==> config.mk <==
export PLATFORM = ihp-sg13g2
export DESIGN_NAME = clause_dispatcher
export DESIGN_NICKNAME = d
export VERILOG_FILES = /design/src/rtl/clause_dispatcher.sv
export SDC_FILE = /design/constraint.sdc
export NUM_CORES = 1
export LEC_CHECK = 0
export BUFFER_PORTS_ARGS = -buffer_cell sg13g2_buf_4
export CORE_UTILIZATION = 49
export CTS_CLUSTER_DIAMETER = 30
export DETAILED_ROUTE_END_ITERATION = 10
export GPL_TIMING_DRIVEN = 0
export HOLD_SLACK_MARGIN = 0.15
export PLACE_DENSITY = 0.69
export SLEW_MARGIN = 20
export SYNTH_ARGS = -nofsm -noshare
export SYNTH_HDL_FRONTEND = slang
export SYNTH_SLANG_ARGS = --single-unit
==> constraint.sdc <==
create_clock -name clock -period 3.7 [get_ports clock]
set_input_delay 0.185 -clock clock [delete_from_list [all_inputs] [get_ports clock]]
set_output_delay 0.185 -clock clock [all_outputs]
set_load 0.02 [all_outputs]
==> src/rtl/clause_dispatcher.sv <==
// Engine-side clause dispatcher: accepts an in-order prefix of offered clauses
// into per-engine FIFOs round-robin, broadcasts the unit clause, flags drain.
module clause_dispatcher #(
    parameter int NUM_ENGINE      = 4,
    parameter int LIT_IDX_MAX     = 1024,
    parameter int CLA_LENGTH      = 3,
    parameter int VARIABLE_LENGTH = $clog2(LIT_IDX_MAX) + 1,
    parameter int CLAUSE_W        = VARIABLE_LENGTH * CLA_LENGTH,
    parameter int FIFO_DEPTH      = 4
) (
    input  logic                           clock,
    input  logic                           reset,
    input  logic                           start_in,
    input  logic                           empty_in,
    input  logic [$clog2(NUM_ENGINE):0]    clause_released_in,
    input  logic [NUM_ENGINE*CLAUSE_W-1:0] clause_in,
    input  logic [VARIABLE_LENGTH-1:0]     chosen_uc_in,
    input  logic                           chosen_uc_valid_in,
    output logic [$clog2(NUM_ENGINE):0]    clause_received_out,
    output logic [NUM_ENGINE*CLAUSE_W-1:0] eng_clause_out,
    output logic [NUM_ENGINE-1:0]          eng_clause_valid_out,
    input  logic [NUM_ENGINE-1:0]          eng_clause_ready_in,
    input  logic [NUM_ENGINE-1:0]          eng_busy_in,
    output logic [VARIABLE_LENGTH-1:0]     eng_uc_out,
    output logic                           eng_uc_valid_out,
    output logic                           done_out
);
    localparam int CNT_W = $clog2(NUM_ENGINE) + 1;
    localparam int PTR_W = (NUM_ENGINE > 1) ? $clog2(NUM_ENGINE) : 1;
    localparam int FP_W  = $clog2(FIFO_DEPTH);
    localparam int OCC_W = FP_W + 1;

    typedef enum logic [1:0] {S_IDLE, S_RUN, S_DRAIN, S_DONE} state_t;

    state_t state, state_next;

    logic [PTR_W-1:0]    rr_ptr, rr_next;
    logic [CLAUSE_W-1:0] offer [NUM_ENGINE];
    logic [CLAUSE_W-1:0] mem [NUM_ENGINE][FIFO_DEPTH];
    logic [FP_W-1:0]     wr_ptr [NUM_ENGINE];
    logic [FP_W-1:0]     rd_ptr [NUM_ENGINE];
    logic [OCC_W-1:0]    occ [NUM_ENGINE];
    logic [PTR_W-1:0]    push_sel [NUM_ENGINE];
    logic [NUM_ENGINE-1:0] push, pop;
    logic                fifos_empty;

    for (genvar g = 0; g < NUM_ENGINE; g++) begin : g_eng
        assign offer[g] = clause_in[g*CLAUSE_W +: CLAUSE_W];
        assign eng_clause_valid_out[g] = (occ[g] != '0);
        assign pop[g] = eng_clause_valid_out[g] & eng_clause_ready_in[g];
        assign eng_clause_out[g*CLAUSE_W +: CLAUSE_W] =
            eng_clause_valid_out[g] ? mem[g][rd_ptr[g]] : '0;
    end

    always_comb begin
        fifos_empty = 1'b1;
        for (int e = 0; e < NUM_ENGINE; e++)
            if (occ[e] != '0) fifos_empty = 1'b0;
    end

    // Single round-robin pass; acceptance looks only at registered occupancy.
    always_comb begin
        logic [CNT_W-1:0] taken;
        logic [PTR_W:0]   sum;
        logic [PTR_W:0]   nxt;
        logic [PTR_W-1:0] eidx;
        taken   = '0;
        sum     = '0;
        nxt     = '0;
        eidx    = '0;
        rr_next = rr_ptr;
        push    = '0;
        for (int e = 0; e < NUM_ENGINE; e++) push_sel[e] = '0;
        if (state == S_RUN && start_in) begin
            for (int k = 0; k < NUM_ENGINE; k++) begin
                sum = {1'b0, rr_ptr} + (PTR_W+1)'(k);
                if (sum >= (PTR_W+1)'(NUM_ENGINE))
                    sum = sum - (PTR_W+1)'(NUM_ENGINE);
                eidx = sum[PTR_W-1:0];
                if (taken < clause_released_in &&
                    occ[eidx] < OCC_W'(FIFO_DEPTH)) begin
                    push[eidx]     = 1'b1;
                    push_sel[eidx] = taken[PTR_W-1:0];
                    taken          = taken + 1'b1;
                    nxt            = {1'b0, eidx} + 1'b1;
                    rr_next        = (nxt == (PTR_W+1)'(NUM_ENGINE)) ?
                                     '0 : nxt[PTR_W-1:0];
                end
            end
        end
        clause_received_out = taken;
    end

    always_ff @(posedge clock) begin
        for (int e = 0; e < NUM_ENGINE; e++)
            if (push[e]) mem[e][wr_ptr[e]] <= offer[push_sel[e]];
    end

    always_ff @(posedge clock) begin
        if (reset) begin
            rr_ptr <= '0;
            for (int e = 0; e < NUM_ENGINE; e++) begin
                wr_ptr[e] <= '0;
                rd_ptr[e] <= '0;
                occ[e]    <= '0;
            end
        end else begin
            rr_ptr <= rr_next;
            for (int e = 0; e < NUM_ENGINE; e++) begin
                if (push[e]) wr_ptr[e] <= wr_ptr[e] + 1'b1;
                if (pop[e])  rd_ptr[e] <= rd_ptr[e] + 1'b1;
                if (push[e] && !pop[e])      occ[e] <= occ[e] + 1'b1;
                else if (!push[e] && pop[e]) occ[e] <= occ[e] - 1'b1;
            end
        end
    end

    always_ff @(posedge clock) begin
        if (reset) begin
            eng_uc_out       <= '0;
            eng_uc_valid_out <= 1'b0;
        end else begin
            eng_uc_valid_out <= chosen_uc_valid_in;
            if (chosen_uc_valid_in) eng_uc_out <= chosen_uc_in;
        end
    end

    always_ff @(posedge clock) begin
        if (reset) state <= S_IDLE;
        else       state <= state_next;
    end

    always_comb begin
        state_next = state;
        unique case (state)
            S_IDLE:  if (start_in) state_next = S_RUN;
            S_RUN:   if (start_in && empty_in && clause_released_in == '0)
                         state_next = S_DRAIN;
            S_DRAIN: if (start_in && !empty_in)
                         state_next = S_RUN;
                     else if (fifos_empty && eng_busy_in == '0)
                         state_next = S_DONE;
            S_DONE:  if (!start_in) state_next = S_IDLE;
            default: state_next = S_IDLE;
        endcase
    end

    always_comb begin
        done_out = (state == S_DONE);
    end
endmodule

==> ihp-sg13g2_excerpts/config.mk <==
# Excerpt of ihp-sg13g2/config.mk
# A value set with ?= is a default, which the design's own settings replace.
export DONT_USE_CELLS += \
sg13g2_lgcp_1 \
sg13g2_sighold \
sg13g2_slgcp_1 \
sg13g2_dfrbp_2
export IO_PLACER_V ?= Metal2
export IO_PLACER_H ?= Metal3
export CORE_MARGIN ?= 17.5
export PLACE_DENSITY ?= 0.65
export MIN_ROUTING_LAYER    ?= Metal2
export MAX_ROUTING_LAYER    ?= Metal5
==> ihp-sg13g2_excerpts/tech.lef <==
# Excerpt of ihp-sg13g2/lef/sg13g2_tech.lef
LAYER Metal2
  TYPE ROUTING ;
  DIRECTION VERTICAL ;
  PITCH 0.48 ;
  WIDTH 0.20 ;
END Metal2
LAYER Metal3
  TYPE ROUTING ;
  DIRECTION HORIZONTAL ;
  PITCH 0.42 ;
  WIDTH 0.20 ;
END Metal3
LAYER Metal4
  TYPE ROUTING ;
  DIRECTION VERTICAL ;
  PITCH 0.48 ;
  WIDTH 0.20 ;
END Metal4
LAYER Metal5
  TYPE ROUTING ;
  DIRECTION HORIZONTAL ;
  PITCH 0.42 ;
  WIDTH 0.20 ;
END Metal5
# Excerpt of ihp-sg13g2/lef/sg13g2_stdcell.lef
SITE CoreSite
  CLASS CORE ;
  SIZE 0.48 BY 3.78 ;
END CoreSite
==> ihp-sg13g2_excerpts/setRC.tcl <==
# Excerpt of ihp-sg13g2/setRC.tcl
# kohm/um and pF/um, for estimates until the routed wires are extracted.
set_layer_rc -layer Metal2 -resistance 2.53519E-03 -capacitance 1.69121E-04
set_layer_rc -layer Metal3 -resistance 1.54329E-03 -capacitance 1.82832E-04
set_layer_rc -layer Metal4 -resistance 6.31424E-04 -capacitance 1.66454E-04
set_layer_rc -layer Metal5 -resistance 6.84051E-04 -capacitance 8.57431E-05
set_wire_rc -signal -resistance 2.07259E-03 -capacitance 1.73072E-04
set_wire_rc -clock -resistance 2.48603E-03 -capacitance 1.44812E-04
==> ihp-sg13g2_excerpts/cells.lib <==
/* An excerpt, not the whole library; the values are those that the flow read. Cells: for some kinds
   of gate, the type with the most total area after synthesis of run 1. Some cells of the worst
   setup path after layout of run 1 are included. Delay tables are given for some arcs of that path.
   Other cells, attributes and tables are omitted. */
/* ihp-sg13g2/lib/sg13g2_stdcell_typ_1p20V_25C.lib */
library (sg13g2_stdcell_typ_1p20V_25C) {
  delay_model : table_lookup;
  capacitive_load_unit (1,pf);
  leakage_power_unit : "1pW";
  time_unit : "1ns";
  voltage_unit : "1V";
  nom_temperature : 25;
  nom_voltage : 1.2;
  operating_conditions (sg13g2_stdcell_typ_1p20V_25C) {
    process : 1;
    temperature : 25;
    voltage : 1.2;
  }
  lu_table_template (TIMING_DELAY_7x7ds1) {
    variable_1 : input_net_transition;
    variable_2 : total_output_net_capacitance;
  }
  cell (sg13g2_a221oi_1) {
    area : 14.5152;
    cell_leakage_power : 157.856;
    pin (Y) {
      direction : "output";
      function : "!((A1*A2)+(B1*B2)+C1)";
    }
    pin (A1) {
      direction : "input";
      capacitance : 0.00296655;
    }
    pin (A2) {
      direction : "input";
      capacitance : 0.00300247;
    }
    pin (B1) {
      direction : "input";
      capacitance : 0.00292453;
    }
    pin (B2) {
      direction : "input";
      capacitance : 0.00302059;
    }
    pin (C1) {
      direction : "input";
      capacitance : 0.0028559;
    }
  }
  cell (sg13g2_buf_8) {
    area : 23.5872;
    pin (X) {
      direction : "output";
      function : "A";
      timing () {
        related_pin : "A";
        timing_sense : positive_unate;
        timing_type : combinational;
        cell_fall (TIMING_DELAY_7x7ds1) {
          index_1 ("0.0186, 0.0966, 0.174, 0.3294, 0.6408, 1.263, 2.5074");
          index_2 ("0.001, 0.1872, 0.312, 0.5184, 0.864, 1.44, 2.4");
          values ( \
            "0.0630408, 0.128584, 0.164302, 0.222447, 0.319423, 0.480942, 0.749679", \
            "0.100198, 0.166951, 0.202729, 0.260967, 0.357986, 0.519298, 0.787991", \
            "0.124937, 0.193854, 0.229647, 0.287936, 0.384826, 0.546217, 0.814808", \
            "0.160674, 0.234479, 0.270332, 0.328381, 0.425315, 0.58644, 0.855168", \
            "0.209615, 0.292884, 0.329405, 0.386781, 0.483137, 0.643491, 0.912004", \
            "0.270826, 0.368124, 0.405768, 0.465241, 0.5607, 0.720198, 0.98756", \
            "0.347584, 0.465706, 0.509064, 0.569767, 0.666411, 0.82741, 1.09411" \
          );
        }
      }
    }
    pin (A) {
      direction : "input";
      capacitance : 0.00856578;
    }
  }
  cell (sg13g2_dfrbpq_1) {
    area : 48.9888;
    cell_leakage_power : 510.516;
    pin (Q) {
      direction : "output";
      function : "IQ";
    }
    pin (CLK) {
      direction : "input";
      capacitance : 0.00276968;
    }
    pin (D) {
      direction : "input";
      capacitance : 0.00141962;
    }
    pin (RESET_B) {
      direction : "input";
      capacitance : 0.00508666;
    }
    ff (IQ,IQN) {
      clear : "RESET_B'";
      clocked_on : "CLK";
      next_state : "D";
    }
  }
  cell (sg13g2_mux4_1) {
    area : 38.1024;
    cell_leakage_power : 464.975;
    pin (X) {
      direction : "output";
      function : "(A0*(!S0*!S1))+(A1*(S0*!S1))+(A2*(!S0*S1))+(A3*(S0*S1))";
    }
    pin (A0) {
      direction : "input";
      capacitance : 0.0027824;
    }
    pin (A1) {
      direction : "input";
      capacitance : 0.00275974;
    }
    pin (A2) {
      direction : "input";
      capacitance : 0.00278105;
    }
    pin (A3) {
      direction : "input";
      capacitance : 0.00284281;
    }
    pin (S0) {
      direction : "input";
      capacitance : 0.00824878;
    }
    pin (S1) {
      direction : "input";
      capacitance : 0.00501805;
    }
  }
  cell (sg13g2_nor2b_1) {
    area : 9.072;
    pin (Y) {
      direction : "output";
      function : "!(A+!B_N)";
      timing () {
        related_pin : "A";
        timing_sense : negative_unate;
        timing_type : combinational;
        cell_rise (TIMING_DELAY_7x7ds1) {
          index_1 ("0.0186, 0.0966, 0.174, 0.3294, 0.6408, 1.263, 2.5074");
          index_2 ("0.001, 0.0234, 0.039, 0.0648, 0.108, 0.18, 0.3");
          values ( \
            "0.035322, 0.168088, 0.258256, 0.406608, 0.655046, 1.06863, 1.75833", \
            "0.0582541, 0.20336, 0.293643, 0.442558, 0.691437, 1.1055, 1.79641", \
            "0.0706163, 0.236802, 0.328509, 0.477004, 0.725775, 1.13966, 1.83025", \
            "0.0874777, 0.29499, 0.396034, 0.549591, 0.798989, 1.21307, 1.90281", \
            "0.110197, 0.382883, 0.507566, 0.682776, 0.945476, 1.363, 2.05223", \
            "0.139934, 0.503086, 0.664438, 0.88547, 1.19399, 1.64713, 2.34657", \
            "0.178388, 0.659803, 0.878622, 1.17002, 1.56731, 2.11396, 2.89765" \
          );
        }
      }
    }
    pin (A) {
      direction : "input";
      capacitance : 0.00292348;
    }
    pin (B_N) {
      direction : "input";
      capacitance : 0.00226593;
    }
  }
  cell (sg13g2_o21ai_1) {
    area : 9.072;
    pin (Y) {
      direction : "output";
      function : "!((A1+A2)*B1)";
      timing () {
        related_pin : "A1";
        timing_sense : negative_unate;
        timing_type : combinational;
        cell_fall (TIMING_DELAY_7x7ds1) {
          index_1 ("0.0186, 0.0966, 0.174, 0.3294, 0.6408, 1.263, 2.5074");
          index_2 ("0.001, 0.0234, 0.039, 0.0648, 0.108, 0.18, 0.3");
          values ( \
            "0.0463427, 0.141384, 0.206096, 0.312835, 0.491527, 0.788969, 1.28459", \
            "0.0732122, 0.176555, 0.241735, 0.348663, 0.527427, 0.824863, 1.32033", \
            "0.089886, 0.206298, 0.274053, 0.382101, 0.560917, 0.858647, 1.35448", \
            "0.11147, 0.254549, 0.329951, 0.444608, 0.626838, 0.925009, 1.42063", \
            "0.137592, 0.328458, 0.419869, 0.550991, 0.749079, 1.05726, 1.55546", \
            "0.166737, 0.433131, 0.552685, 0.716619, 0.949946, 1.29328, 1.81636", \
            "0.199399, 0.565233, 0.732938, 0.954609, 1.25187, 1.66783, 2.264" \
          );
        }
      }
    }
    pin (A1) {
      direction : "input";
      capacitance : 0.00337155;
    }
    pin (A2) {
      direction : "input";
      capacitance : 0.0033406;
    }
    pin (B1) {
      direction : "input";
      capacitance : 0.00320963;
    }
  }
}
======== Cells and area after synthesis of run 1, for the excerpt's cell types ========
cells by type
  cell                           count  area of all instances (um2)
  dfrbpq_1                       572    28,021.6
  mux4_1                         136    5,181.9
  a221oi_1                       264    3,832.0
  o21ai_1                        400    3,628.8
  nor2b_1                        83     753.0
  buf_8                          29     684.0
  types not in the excerpt (31)  1,994  20,040.8
  total                          3,478  62,142.2

======== Cell delays on the worst setup path of the routed design of run 1 ========
Extracted parasitics: loads include the wires, and delays are computed at the effective capacitance, not at the whole load.
launch
  kind .................................... reg-to-reg
  clock arrival at the launching flip-flop .. 0.4052 ns
arc by arc
  cell      pins      edge in and out  wire delay to the input (ns)  slew at the input (ns)  load capacitance (pF)  arc delay (ns)
  dfrbpq_1  CLK to Q  rise to fall     0.0000                        0.0194                  0.0090                 0.1742
  buf_8     A to X    fall to fall     0.0000                        0.0364                  0.0098                 0.0746
  buf_2     A to X    fall to fall     0.0000                        0.0199                  0.0432                 0.1179
  buf_4     A to X    fall to fall     0.0003                        0.0784                  0.0176                 0.1027
  buf_1     A to X    fall to fall     0.0002                        0.0296                  0.0513                 0.1742
  nor2b_1   A to Y    fall to rise     0.0004                        0.1629                  0.0068                 0.1112
  o21ai_1   A2 to Y   rise to fall     0.0001                        0.0942                  0.0037                 0.0745
  a21oi_1   A1 to Y   fall to rise     0.0000                        0.0610                  0.0233                 0.1952
  or4_1     C to X    rise to rise     0.0006                        0.2126                  0.0026                 0.1434
  buf_1     A to X    rise to rise     0.0000                        0.0291                  0.0184                 0.1050
  a21oi_1   B1 to Y   rise to fall     0.0002                        0.0822                  0.0040                 0.0497
  a22oi_1   A2 to Y   fall to rise     0.0000                        0.0625                  0.0226                 0.2063
  buf_4     A to X    rise to rise     0.0007                        0.2196                  0.0318                 0.1814
  buf_2     A to X    rise to rise     0.0005                        0.0544                  0.0827                 0.1930
  buf_4     A to X    rise to rise     0.0026                        0.1742                  0.0128                 0.1522
  buf_1     A to X    rise to rise     0.0000                        0.0372                  0.0426                 0.1765
  buf_2     A to X    rise to rise     0.0002                        0.1786                  0.0264                 0.1588
  buf_1     A to X    rise to rise     0.0004                        0.0672                  0.0596                 0.2361
  buf_2     A to X    rise to rise     0.0029                        0.2470                  0.0240                 0.1714
  buf_1     A to X    rise to rise     0.0001                        0.0647                  0.0693                 0.2617
  o21ai_1   A1 to Y   rise to fall     0.0039                        0.2859                  0.0064                 0.1378
  o21ai_1   A2 to Y   fall to rise     0.0001                        0.0855                  0.0057                 0.1178
end of the path
  arrival ................................. 3.7339 ns
  required time ........................... 3.9665 ns
  setup slack ............................. 0.2326 ns

==> qor.csv, run 1 <==
metric,value,unit
Final Hold Vio Count,0,
Slew headroom,0.808,
crit-path cells,buf_8 -> buf_2 -> buf_4 -> buf_1 -> nor2b_1 -> o21ai_1 -> a21oi_1 -> or4_1 -> buf_1 -> a21oi_1 -> a22oi_1 -> buf_4 -> buf_2 -> buf_4 -> buf_1 -> buf_2 -> buf_1 -> buf_2 -> buf_1 -> o21ai_1 -> o21ai_1,
CTS Buffer Depth,4,
Worst Setup End Kind,flop,
HP Class,primary input to flop,
DIE WIDTH,391,µm
CP startpoint kind,flop,
vias in the first global route,32800,
Slowest cell on crit path,buf_1,
critical-path maximum fanout,8,
filler cell count,5762,
Synth area leaders,"dfrbpq_1, mux4_1, a221oi_1",
multi-input logic area,28400,µm²
Worst Path Arrival,3.73,ns
final hold slack,0.208,ns
top_reg_cell synth,dfrbpq_1,
PwrDens,305,nW/µm²
FP Rows,93,
Vias per Instance,6.57,
die area,153000,µm²
mean routed wirelength per cell,39.1,µm
Die Span Y,391,µm
DP HPWL,156000,µm
total of max-cap violations,0,
CORE AREA,125000,µm²
final period utilization,0.937,
LEAKAGE,3240,nW
TritonCTS Buffers,215,
"delay-heaviest family, CP",buffers and inverters,
first-pass GRT wire length,276000,µm
largest net degree at the start of global routing,17,
Fin Clk Skew,0.0141,ns
RSZ-0062 raised after global routing,no,
Inserted Diodes,0,
area overhead of the layout relative to synthesis,37.3,%
post-synthesis sequential area ratio,0.451,
busiest grt layer,Metal2,
Antenna Nets Post-Route,0,
WS Path Type,flop to flop,
Synth top area share,0.451,
I/O pin cnt,311,
Seq. cell area,28000,µm²
CP most frequent cell,buf_1,
Gate Count Post-Synth,3478,
"count leader, synth",dfrbpq_1,
CTS tree,built,
Sink Count,572,
Max Transition Viols Final,0,
Final #Nets,5081,
fin crit period,3.47,ns
Metal4 Use GR,0.0228,
H-tree depth,5,
synthesis-stage register bit count,572,
failing checks,fanout limit,
Commonest cells post-synth,"dfrbpq_1, o21ai_1, nor2_1",
Final Setup Violations,0,
syn_area_per_cell,17.9,µm²
drt pass-1 iters,5,
synth warn,1,
IO buf count,289,
Final Total Pwr,26.1,mW
Sum Neg Setup Slack,0,ns
Starting Density,0.497,
Tightest Pin Transition,0.482,ns
max-fanout violation count,1,
clock slew at reported path FFs,0.02,ns
First DRT Iteration DRCs,3343,
f_max,288,MHz
Metal2 usage in global routing,0.371,
WL final,197000,µm
initial antenna violation count,2,
status,"finished, violations left",
crit-path max cell delay,0.26,ns
drt drc,0,
"Cell Area, Synth",62100,µm²
share of post-route cells with drive strength above 1,0.191,
worst-skew pair later-pin latency,0.41,ns
Peak VDD IR,0.00624,V
via count,33100,
GRT Residual Overflow,0,
Clk Tree Root Cell,buf_16,
largest area contributor in the netlist,dfrbpq_1,
Buf/Inv on CP,13,
Tap Count,0,
overall fraction of global-route tracks in use,0.163,
post-synth cell types,37,
CP required,3.97,ns
RD Place Congestion,0.543,
Metal3 Track Usage GR,0.268,
==> layer usage <==
| metal | routed length, µm | up-vias |
|---|---|---|
| Metal1 | - | 15500 |
| Metal2 | 85900 | 15600 |
| Metal3 | 89700 | 1973 |
| Metal4 | 20200 | 88 |
| Metal5 | 1140 | - |
==> worst min-delay path: cells and delay by family <==
family                 cells  cell delay (ns)
AO/OA/AOI/OAI              1             0.06
buffers and inverters      1             0.09
multiplexers               1             0.15
AND/OR/NAND/NOR            1             0.06
==> where the power goes <==
| group | total, mW | switching, mW | internal, mW |
|---|---|---|---|
| Clock | 12.6 | 3.18 | 9.38 |
| Sequential | 10.3 | 0.383 | 9.92 |
| Combinational | 3.20 | 1.65 | 1.54 |
==> layout make-up <==
class,count,share of cell area
clock buffers,248,0.126
tie cells,572,0.0486
inverters,66,0.00421
multi-input cells,2327,0.333
clock inverters,86,0.00674
plain buffers,512,0.0626
flip-flops and latches,572,0.328
repair buffers,656,0.0902
==> repair_timing <==
| action | CTS | global route |
|---|---|---|
| hold buffers | 90 | 1 |
| gates cloned | 0 | 0 |
| gates resized for setup | 4 | 5 |
| endpoints found under the setup margin | 42 | 157 |
| setup buffers | 0 | 0 |
| pin swaps | 0 | 2 |
| endpoints found under the hold margin | 218 | 1 |
==> registers in the layout, indices dropped and copies added (netlist names) <==
name	flops
occ	12
mem	528
wr_ptr	8
rd_ptr	8
state	2
rr_ptr	2
eng_uc_valid_out	1
eng_uc_out	11
==> metrics by stage <==
step                      area [µm²]  std cells  setup slack (ns)  utilization
after floorplan                66300       4049              1.55            -
after global placement         70500       4338              1.04        0.564
after detailed placement       72500       4614            -0.295        0.580
after CTS                      85300       5038           0.00701        0.682
after global routing           85300       5039            0.0623        0.682
final                          85300       5039             0.233        0.682
==> final timing paths <==
path                 startpoint    endpoint  slack (ns)  cells past startpoint
hold reg to reg      mem[2][63]  mem[2][63]        0.28                      2
hold / removal    clause_in[63]  mem[1][30]        0.21                      4
setup / recovery      rr_ptr[1]  mem[2][62]        0.23                     21
setup reg to reg      rr_ptr[1]  mem[2][62]        0.23                     21
==> placed cells by master (no fill, tap or decap), types with 38 or more instances in the layout <==
| cell type | count |
|---|---|
| inv_1 | 107 |
| a221oi_1 | 264 |
| inv_2 | 38 |
| and2_1 | 174 |
| mux4_1 | 136 |
| nand2_1 | 178 |
| mux2_1 | 196 |
| dfrbpq_1 | 572 |
| buf_1 | 482 |
| buf_8 | 51 |
| buf_16 | 230 |
| nor2_1 | 351 |
| or3_1 | 40 |
| dlygate4sd3_1 | 91 |
| a21oi_1 | 120 |
| nand2b_1 | 54 |
| and3_1 | 70 |
| nor2b_1 | 83 |
| o21ai_1 | 400 |
| buf_4 | 385 |
| tiehi | 572 |
| a22oi_1 | 75 |
| buf_2 | 177 |
==> cells by family (layout without fill, tap and decap cells) <==
family	after synthesis	in the layout	synth area share
compound gates	917	917	0.163
mux	332	332	0.141
xor+xnor	22	22	0.00514
simple gates	1056	1056	0.148
flops	572	572	0.451
buf+inv	578	1568	0.0918
other cells	1	572	0.000117
Power figures use the tool's default switching activity.
==> run 2, diff against run 1 <==
--- a/config.mk
+++ b/config.mk
@@ -6,6 +6,7 @@
 export NUM_CORES = 1
 export LEC_CHECK = 0
 export BUFFER_PORTS_ARGS = -buffer_cell sg13g2_buf_4
+export CORE_ASPECT_RATIO = 0.9
 export CORE_UTILIZATION = 49
 export CTS_CLUSTER_DIAMETER = 30
 export DETAILED_ROUTE_END_ITERATION = 10
==> qor.csv, run 2 (synthesized netlist as in run 1, its figures left out) <==
metric,value,unit
Clk Tree Root Cell,buf_16,
initial antenna violation count,0,
r2r setup slk,0.16,ns
Max Transition Viols Final,0,
"commonest cells after routing, fill and taps aside","dfrbpq_1, tiehi, buf_1",
FF-to-FF Start,rr_ptr[1],
die area,153000,µm²
Tap Count,0,
largest net degree at the start of global routing,17,
CP required,3.98,ns
Final Setup Violations,0,
filler cell count,5742,
critical-path maximum fanout,8,
Sink Count,572,
FP Rows,89,
max-fanout violation count,1,
final period utilization,0.956,
failing checks,fanout limit,
status,"finished, violations left",
overall fraction of global-route tracks in use,0.164,
crit-path max cell delay,0.41,ns
DP HPWL,157000,µm
Worst Setup End Kind,flop,
mean routed wirelength per cell,39.2,µm
Critical R2R Capture,mem[3][40],
Inserted Diodes,0,
CTS tree,built,
LEAKAGE,3330,nW
max reg flops,528,
Vias per Instance,6.50,
Fin Clk Skew,0.0136,ns
Die Span Y,373,µm
First DRT Iteration DRCs,3528,
fin util,0.676,
worst-skew pair later-pin latency,0.41,ns
"Design Area, Final",85300,µm²
Sum Neg Setup Slack,0,ns
WS Path Type,flop to flop,
Starting Density,0.493,
fin crit period,3.54,ns
via count,32900,
WL final,198000,µm
DIE WIDTH,410,µm
first-pass GRT wire length,277000,µm
multi-input logic area,28400,µm²
R2R cell count,21,
clock slew at reported path FFs,0.02,ns
CTS Buffer Depth,4,
Slew headroom,0.787,
RD Place Congestion,0.529,
Final Hold Vio Count,0,
Tightest Pin Transition,0.535,ns
Slowest cell on crit path,dlygate4sd3_1,
# Post-CTS Setup Buffers,0,
CP startpoint kind,flop,
I/O pin cnt,311,
CORE AREA,126000,µm²
f_max,283,MHz
Crit. Startpoint,rr_ptr[1],
share of post-route cells with drive strength above 1,0.191,
Peak VDD IR,0.0100,V
Worst Path Arrival,3.82,ns
PwrDens,303,nW/µm²
CP endpoint,mem[3][40],
HP Class,primary input to flop,
TritonCTS Buffers,212,
drt drc,0,
Seq. cell area,28000,µm²
drt pass-1 iters,6,
Antenna Nets Post-Route,0,
total of max-cap violations,0,
placed cell area,72500,µm²
crit-path cells,buf_8 -> buf_1 -> mux4_1 -> or3_1 -> buf_4 -> a221oi_1 -> a21o_2 -> buf_8 -> xnor2_1 -> buf_8 -> buf_2 -> a221oi_1 -> buf_8 -> buf_2 -> buf_8 -> buf_2 -> buf_8 -> and2_1 -> a21oi_2 -> a221oi_1 -> dlygate4sd3_1,
H-tree depth,5,
Final #Nets,5091,
IO buf count,289,
area overhead of the layout relative to synthesis,37.3,%
RSZ-0062 raised after global routing,no,
vias in the first global route,32800,
GRT Residual Overflow,0,
CP most frequent cell,buf_8,
## run 2: cell types whose count changed in the layout (fill, tap and decap cells not counted), sizes merged
| cell | change |
|---|---|
| buf | -6 |
| dlygate4sd3 | +13 |
| inv | +10 |
## run 2: routing by layer
| layer | track usage | up-vias | routed length (µm) |
|---|---|---|---|
| Metal1 | - | 15500 | - |
| Metal3 | 0.270 | 1984 | 89800 |
| Metal5 | 0.00336 | - | 1350 |
| Metal4 | 0.0280 | 97 | 19800 |
| Metal2 | 0.366 | 15300 | 87300 |
## run 2: area by class of cell
cell class	count	area share
clock inverters	96	0.00781
clock buffers	242	0.122
multi-input cells	2327	0.333
flip-flops and latches	572	0.328
inverters	66	0.00421
repair buffers	669	0.0928
plain buffers	512	0.0626
tie cells	572	0.0487
## run 2: worst min-delay path by stage
stage / from / end / slack, ns / cells past startpoint
after floorplan: mem[2][66] / mem[2][66] / 0.26 / 2
after global placement: mem[2][112] / mem[2][112] / 0.27 / 2
after detailed placement: mem[2][89] / mem[2][89] / 0.28 / 2
after CTS: clause_in[8] / mem[2][41] / 0.15 / 5
after global routing: clause_in[27] / mem[1][126] / 0.15 / 4
final: clause_in[30] / mem[1][30] / 0.21 / 4
## run 2: repair_timing
item                                   4_1_cts  5_1_grt
resized for setup                            3        8
setup endpoints to repair                   53      159
hold buffers                               103        1
endpoints found under the hold margin      247        1
pin swaps                                    0        2
## run 2: power by group
part	internal (mW)	switching, mW
Sequential	9.92	0.389
Clock	9.11	3.17
Combinational	1.55	1.69
## run 2: worst max-delay path, delay by kind of cell (launching register included)
| kind | cells | cell delay (ns) |
|---|---|---|
| DFF | 1 | 0.18 |
| muxes | 1 | 0.22 |
| xor gates and xnor gates | 1 | 0.08 |
| and+or+nand+nor | 2 | 0.25 |
| buffers and inverters | 12 | 1.83 |
| AOI/OAI and AO/OA | 5 | 0.83 |
## run 2: through the flow
step                      setup slack, ns  power (mW)  instances  hold slack (ns)
final                               0.161        25.8       5056            0.208
after global routing              0.00212        26.4       5056            0.153
after CTS                          0.0110        25.7       5054            0.150
after detailed placement           -0.361        13.4       4613            0.277
after global placement               1.12        13.2       4338            0.271
after floorplan                      1.55        12.2       4049            0.262
==> run 3, diff against run 2 <==
--- a/config.mk
+++ b/config.mk
@@ -6,13 +6,15 @@
 export NUM_CORES = 1
 export LEC_CHECK = 0
 export BUFFER_PORTS_ARGS = -buffer_cell sg13g2_buf_4
+export CELL_PAD_IN_SITES_DETAIL_PLACEMENT = 1
+export CELL_PAD_IN_SITES_GLOBAL_PLACEMENT = 1
 export CORE_ASPECT_RATIO = 0.9
 export CORE_UTILIZATION = 49
 export CTS_CLUSTER_DIAMETER = 30
 export DETAILED_ROUTE_END_ITERATION = 10
 export GPL_TIMING_DRIVEN = 0
 export HOLD_SLACK_MARGIN = 0.15
-export PLACE_DENSITY = 0.69
+export PLACE_DENSITY_LB_ADDON = 0.1
 export SLEW_MARGIN = 20
 export SYNTH_ARGS = -nofsm -noshare
 export SYNTH_HDL_FRONTEND = slang
==> constraint.sdc (replaced) <==
create_clock -name clock -period 3.6 [get_ports clock]
set_input_delay 0.18 -clock clock [delete_from_list [all_inputs] [get_ports clock]]
set_output_delay 0.18 -clock clock [all_outputs]
set_load 0.02 [all_outputs]
==> qor.csv, run 3 (synthesized netlist as in run 1, its figures left out) <==
metric,value,unit
via count,35400,
final period utilization,0.954,
GRT Residual Overflow,0,
Peak VDD IR,0.00691,V
Starting Density,0.493,
FF-to-FF Start,occ[0][2],
clock slew at reported path FFs,0.02,ns
routed wl Metal4,22900,µm
Clk Tree Root Cell,buf_16,
Metal3 Track Usage GR,0.298,
worst-skew pair later-pin latency,0.43,ns
CTS tree,built,
H-tree depth,5,
vias in the first global route,35400,
Metal2 usage in global routing,0.469,
fin util,0.679,
Slew headroom,0.804,
critical-path maximum fanout,8,
post-placement cell count,4614,
Seq. cell area,28000,µm²
I/O pin cnt,311,
largest net degree at the start of global routing,17,
Max Transition Viols Final,0,
IO buf count,289,
DIE WIDTH,410,µm
first-pass GRT wire length,329000,µm
First DRT Iteration DRCs,3374,
status,"finished, violations left",
CORE AREA,126000,µm²
WL final,238000,µm
Critical R2R Capture,mem[1][27],
mean routed wirelength per cell,47.0,µm
DP HPWL,167000,µm
TritonCTS Buffers,216,
drt pass-1 iters,5,
Worst Setup End Kind,flop,
CP startpoint kind,flop,
drt drc,0,
"commonest cells after routing, fill and taps aside","dfrbpq_1, tiehi, buf_1",
max-fanout violation count,1,
multi-input logic area,28400,µm²
wire length on Metal2,113000,µm
Sink Count,572,
r2r setup slk,0.17,ns
die area,153000,µm²
Final Setup Violations,0,
Antenna Nets Post-Route,0,
FP Rows,89,
Worst Path Arrival,3.71,ns
LEAKAGE,2780,nW
Hold EP,mem[1][19],
Metal4 Use GR,0.0337,
Final Hold Vio Count,0,
WS Path Type,flop to flop,
Fin Clk Skew,0.0277,ns
PwrDens,321,nW/µm²
fin crit period,3.43,ns
RSZ-0062 raised after global routing,yes,
Tightest Pin Transition,0.492,ns
Vias per Instance,7.00,
f_max,291,MHz
share of post-route cells with drive strength above 1,0.195,
HP Class,primary input to flop,
total of max-cap violations,0,
Final #Nets,5088,
RD Place Congestion,0.575,
fin cells,5063,
Inserted Diodes,0,
overall fraction of global-route tracks in use,0.197,
# Post-CTS Setup Buffers,0,
Die Span Y,373,µm
R2R cell count,19,
CTS Buffer Depth,4,
HP Start,clause_in[85],
area overhead of the layout relative to synthesis,37.8,%
filler cell count,7489,
CP required,3.87,ns
failing checks,fanout limit,
initial antenna violation count,2,
busiest grt layer,Metal2,
"Design Area, Final",85600,µm²
max reg flops,528,
Worst Hold Depth,3,
placed cell area,72500,µm²
Metal3 wire length,99700,µm
Tap Count,0,
## run 3: power by group
group	internal (mW)	switching, mW	total [mW]
logic	1.59	1.94	3.53
clock network	9.67	3.60	13.3
registers	10.2	0.488	10.7
total	21.5	6.03	27.5
## run 3: through the flow
step,setup slack [ns],total power [mW],hold slack (ns),setup TNS (ns)
after floorplan,1.45,12.6,0.262,0
after CTS,0.00606,27.1,0.152,0
after global routing,-0.0101,28.0,0.152,-0.0101
after detailed placement,-0.448,13.8,0.278,-14.65
final,0.166,27.5,0.214,0
after global placement,0.885,13.6,0.273,0
## run 3: critical path, cell delays in order (launching register included)
cell and delay (ns):
dfrbpq_1 0.17, buf_4 0.10, buf_4 0.10, buf_1 0.18, mux4_1 0.25, buf_2 0.13
nor2_1 0.06, a21o_2 0.16, buf_8 0.08, xnor2_1 0.11, buf_8 0.10, buf_2 0.13
a21oi_1 0.14, buf_4 0.14, buf_1 0.24, buf_2 0.17, buf_1 0.24, a21oi_1 0.20
dlygate4sd3_1 0.45, a221oi_1 0.14
## run 3: cell type report
type,count,share of cell area
Clock buffer,251,0.126
Clock inverter,101,0.00812
Buffer,512,0.0624
Timing Repair Buffer,662,0.0915
Sequential cell,572,0.327
Multi-Input combinational cell,2327,0.332
Tie cell,572,0.0485
Inverter,66,0.00420
## run 3: layer usage
layer / vias up / share of wire
Metal1: 15500 / -
Metal2: 17600 / 0.48
Metal3: 2195 / 0.42
Metal4: 98 / 0.096
Metal5: - / 0.0086
## run 3: worst max-delay path by stage
| stage | slack [ns] | endpoint | startpoint |
|---|---|---|---|
| floorplan | 1.45 | mem[2][114] | rr_ptr[0] |
| global placement | 0.88 | mem[0][116] | rr_ptr[0] |
| detailed placement | -0.45 | mem[2][24] | rr_ptr[1] |
| CTS | 0.006 | mem[3][123] | rr_ptr[1] |
| global route | -0.01 | mem[3][90] | rr_ptr[1] |
| finish | 0.17 | mem[1][27] | occ[0][2] |
## run 3: what timing repair did
item,in CTS,in global routing
hold buffers,89,8
gates resized for setup,3,19
hold endpoints to repair,206,10
pin swaps,0,3
endpoints found under the setup margin,51,352
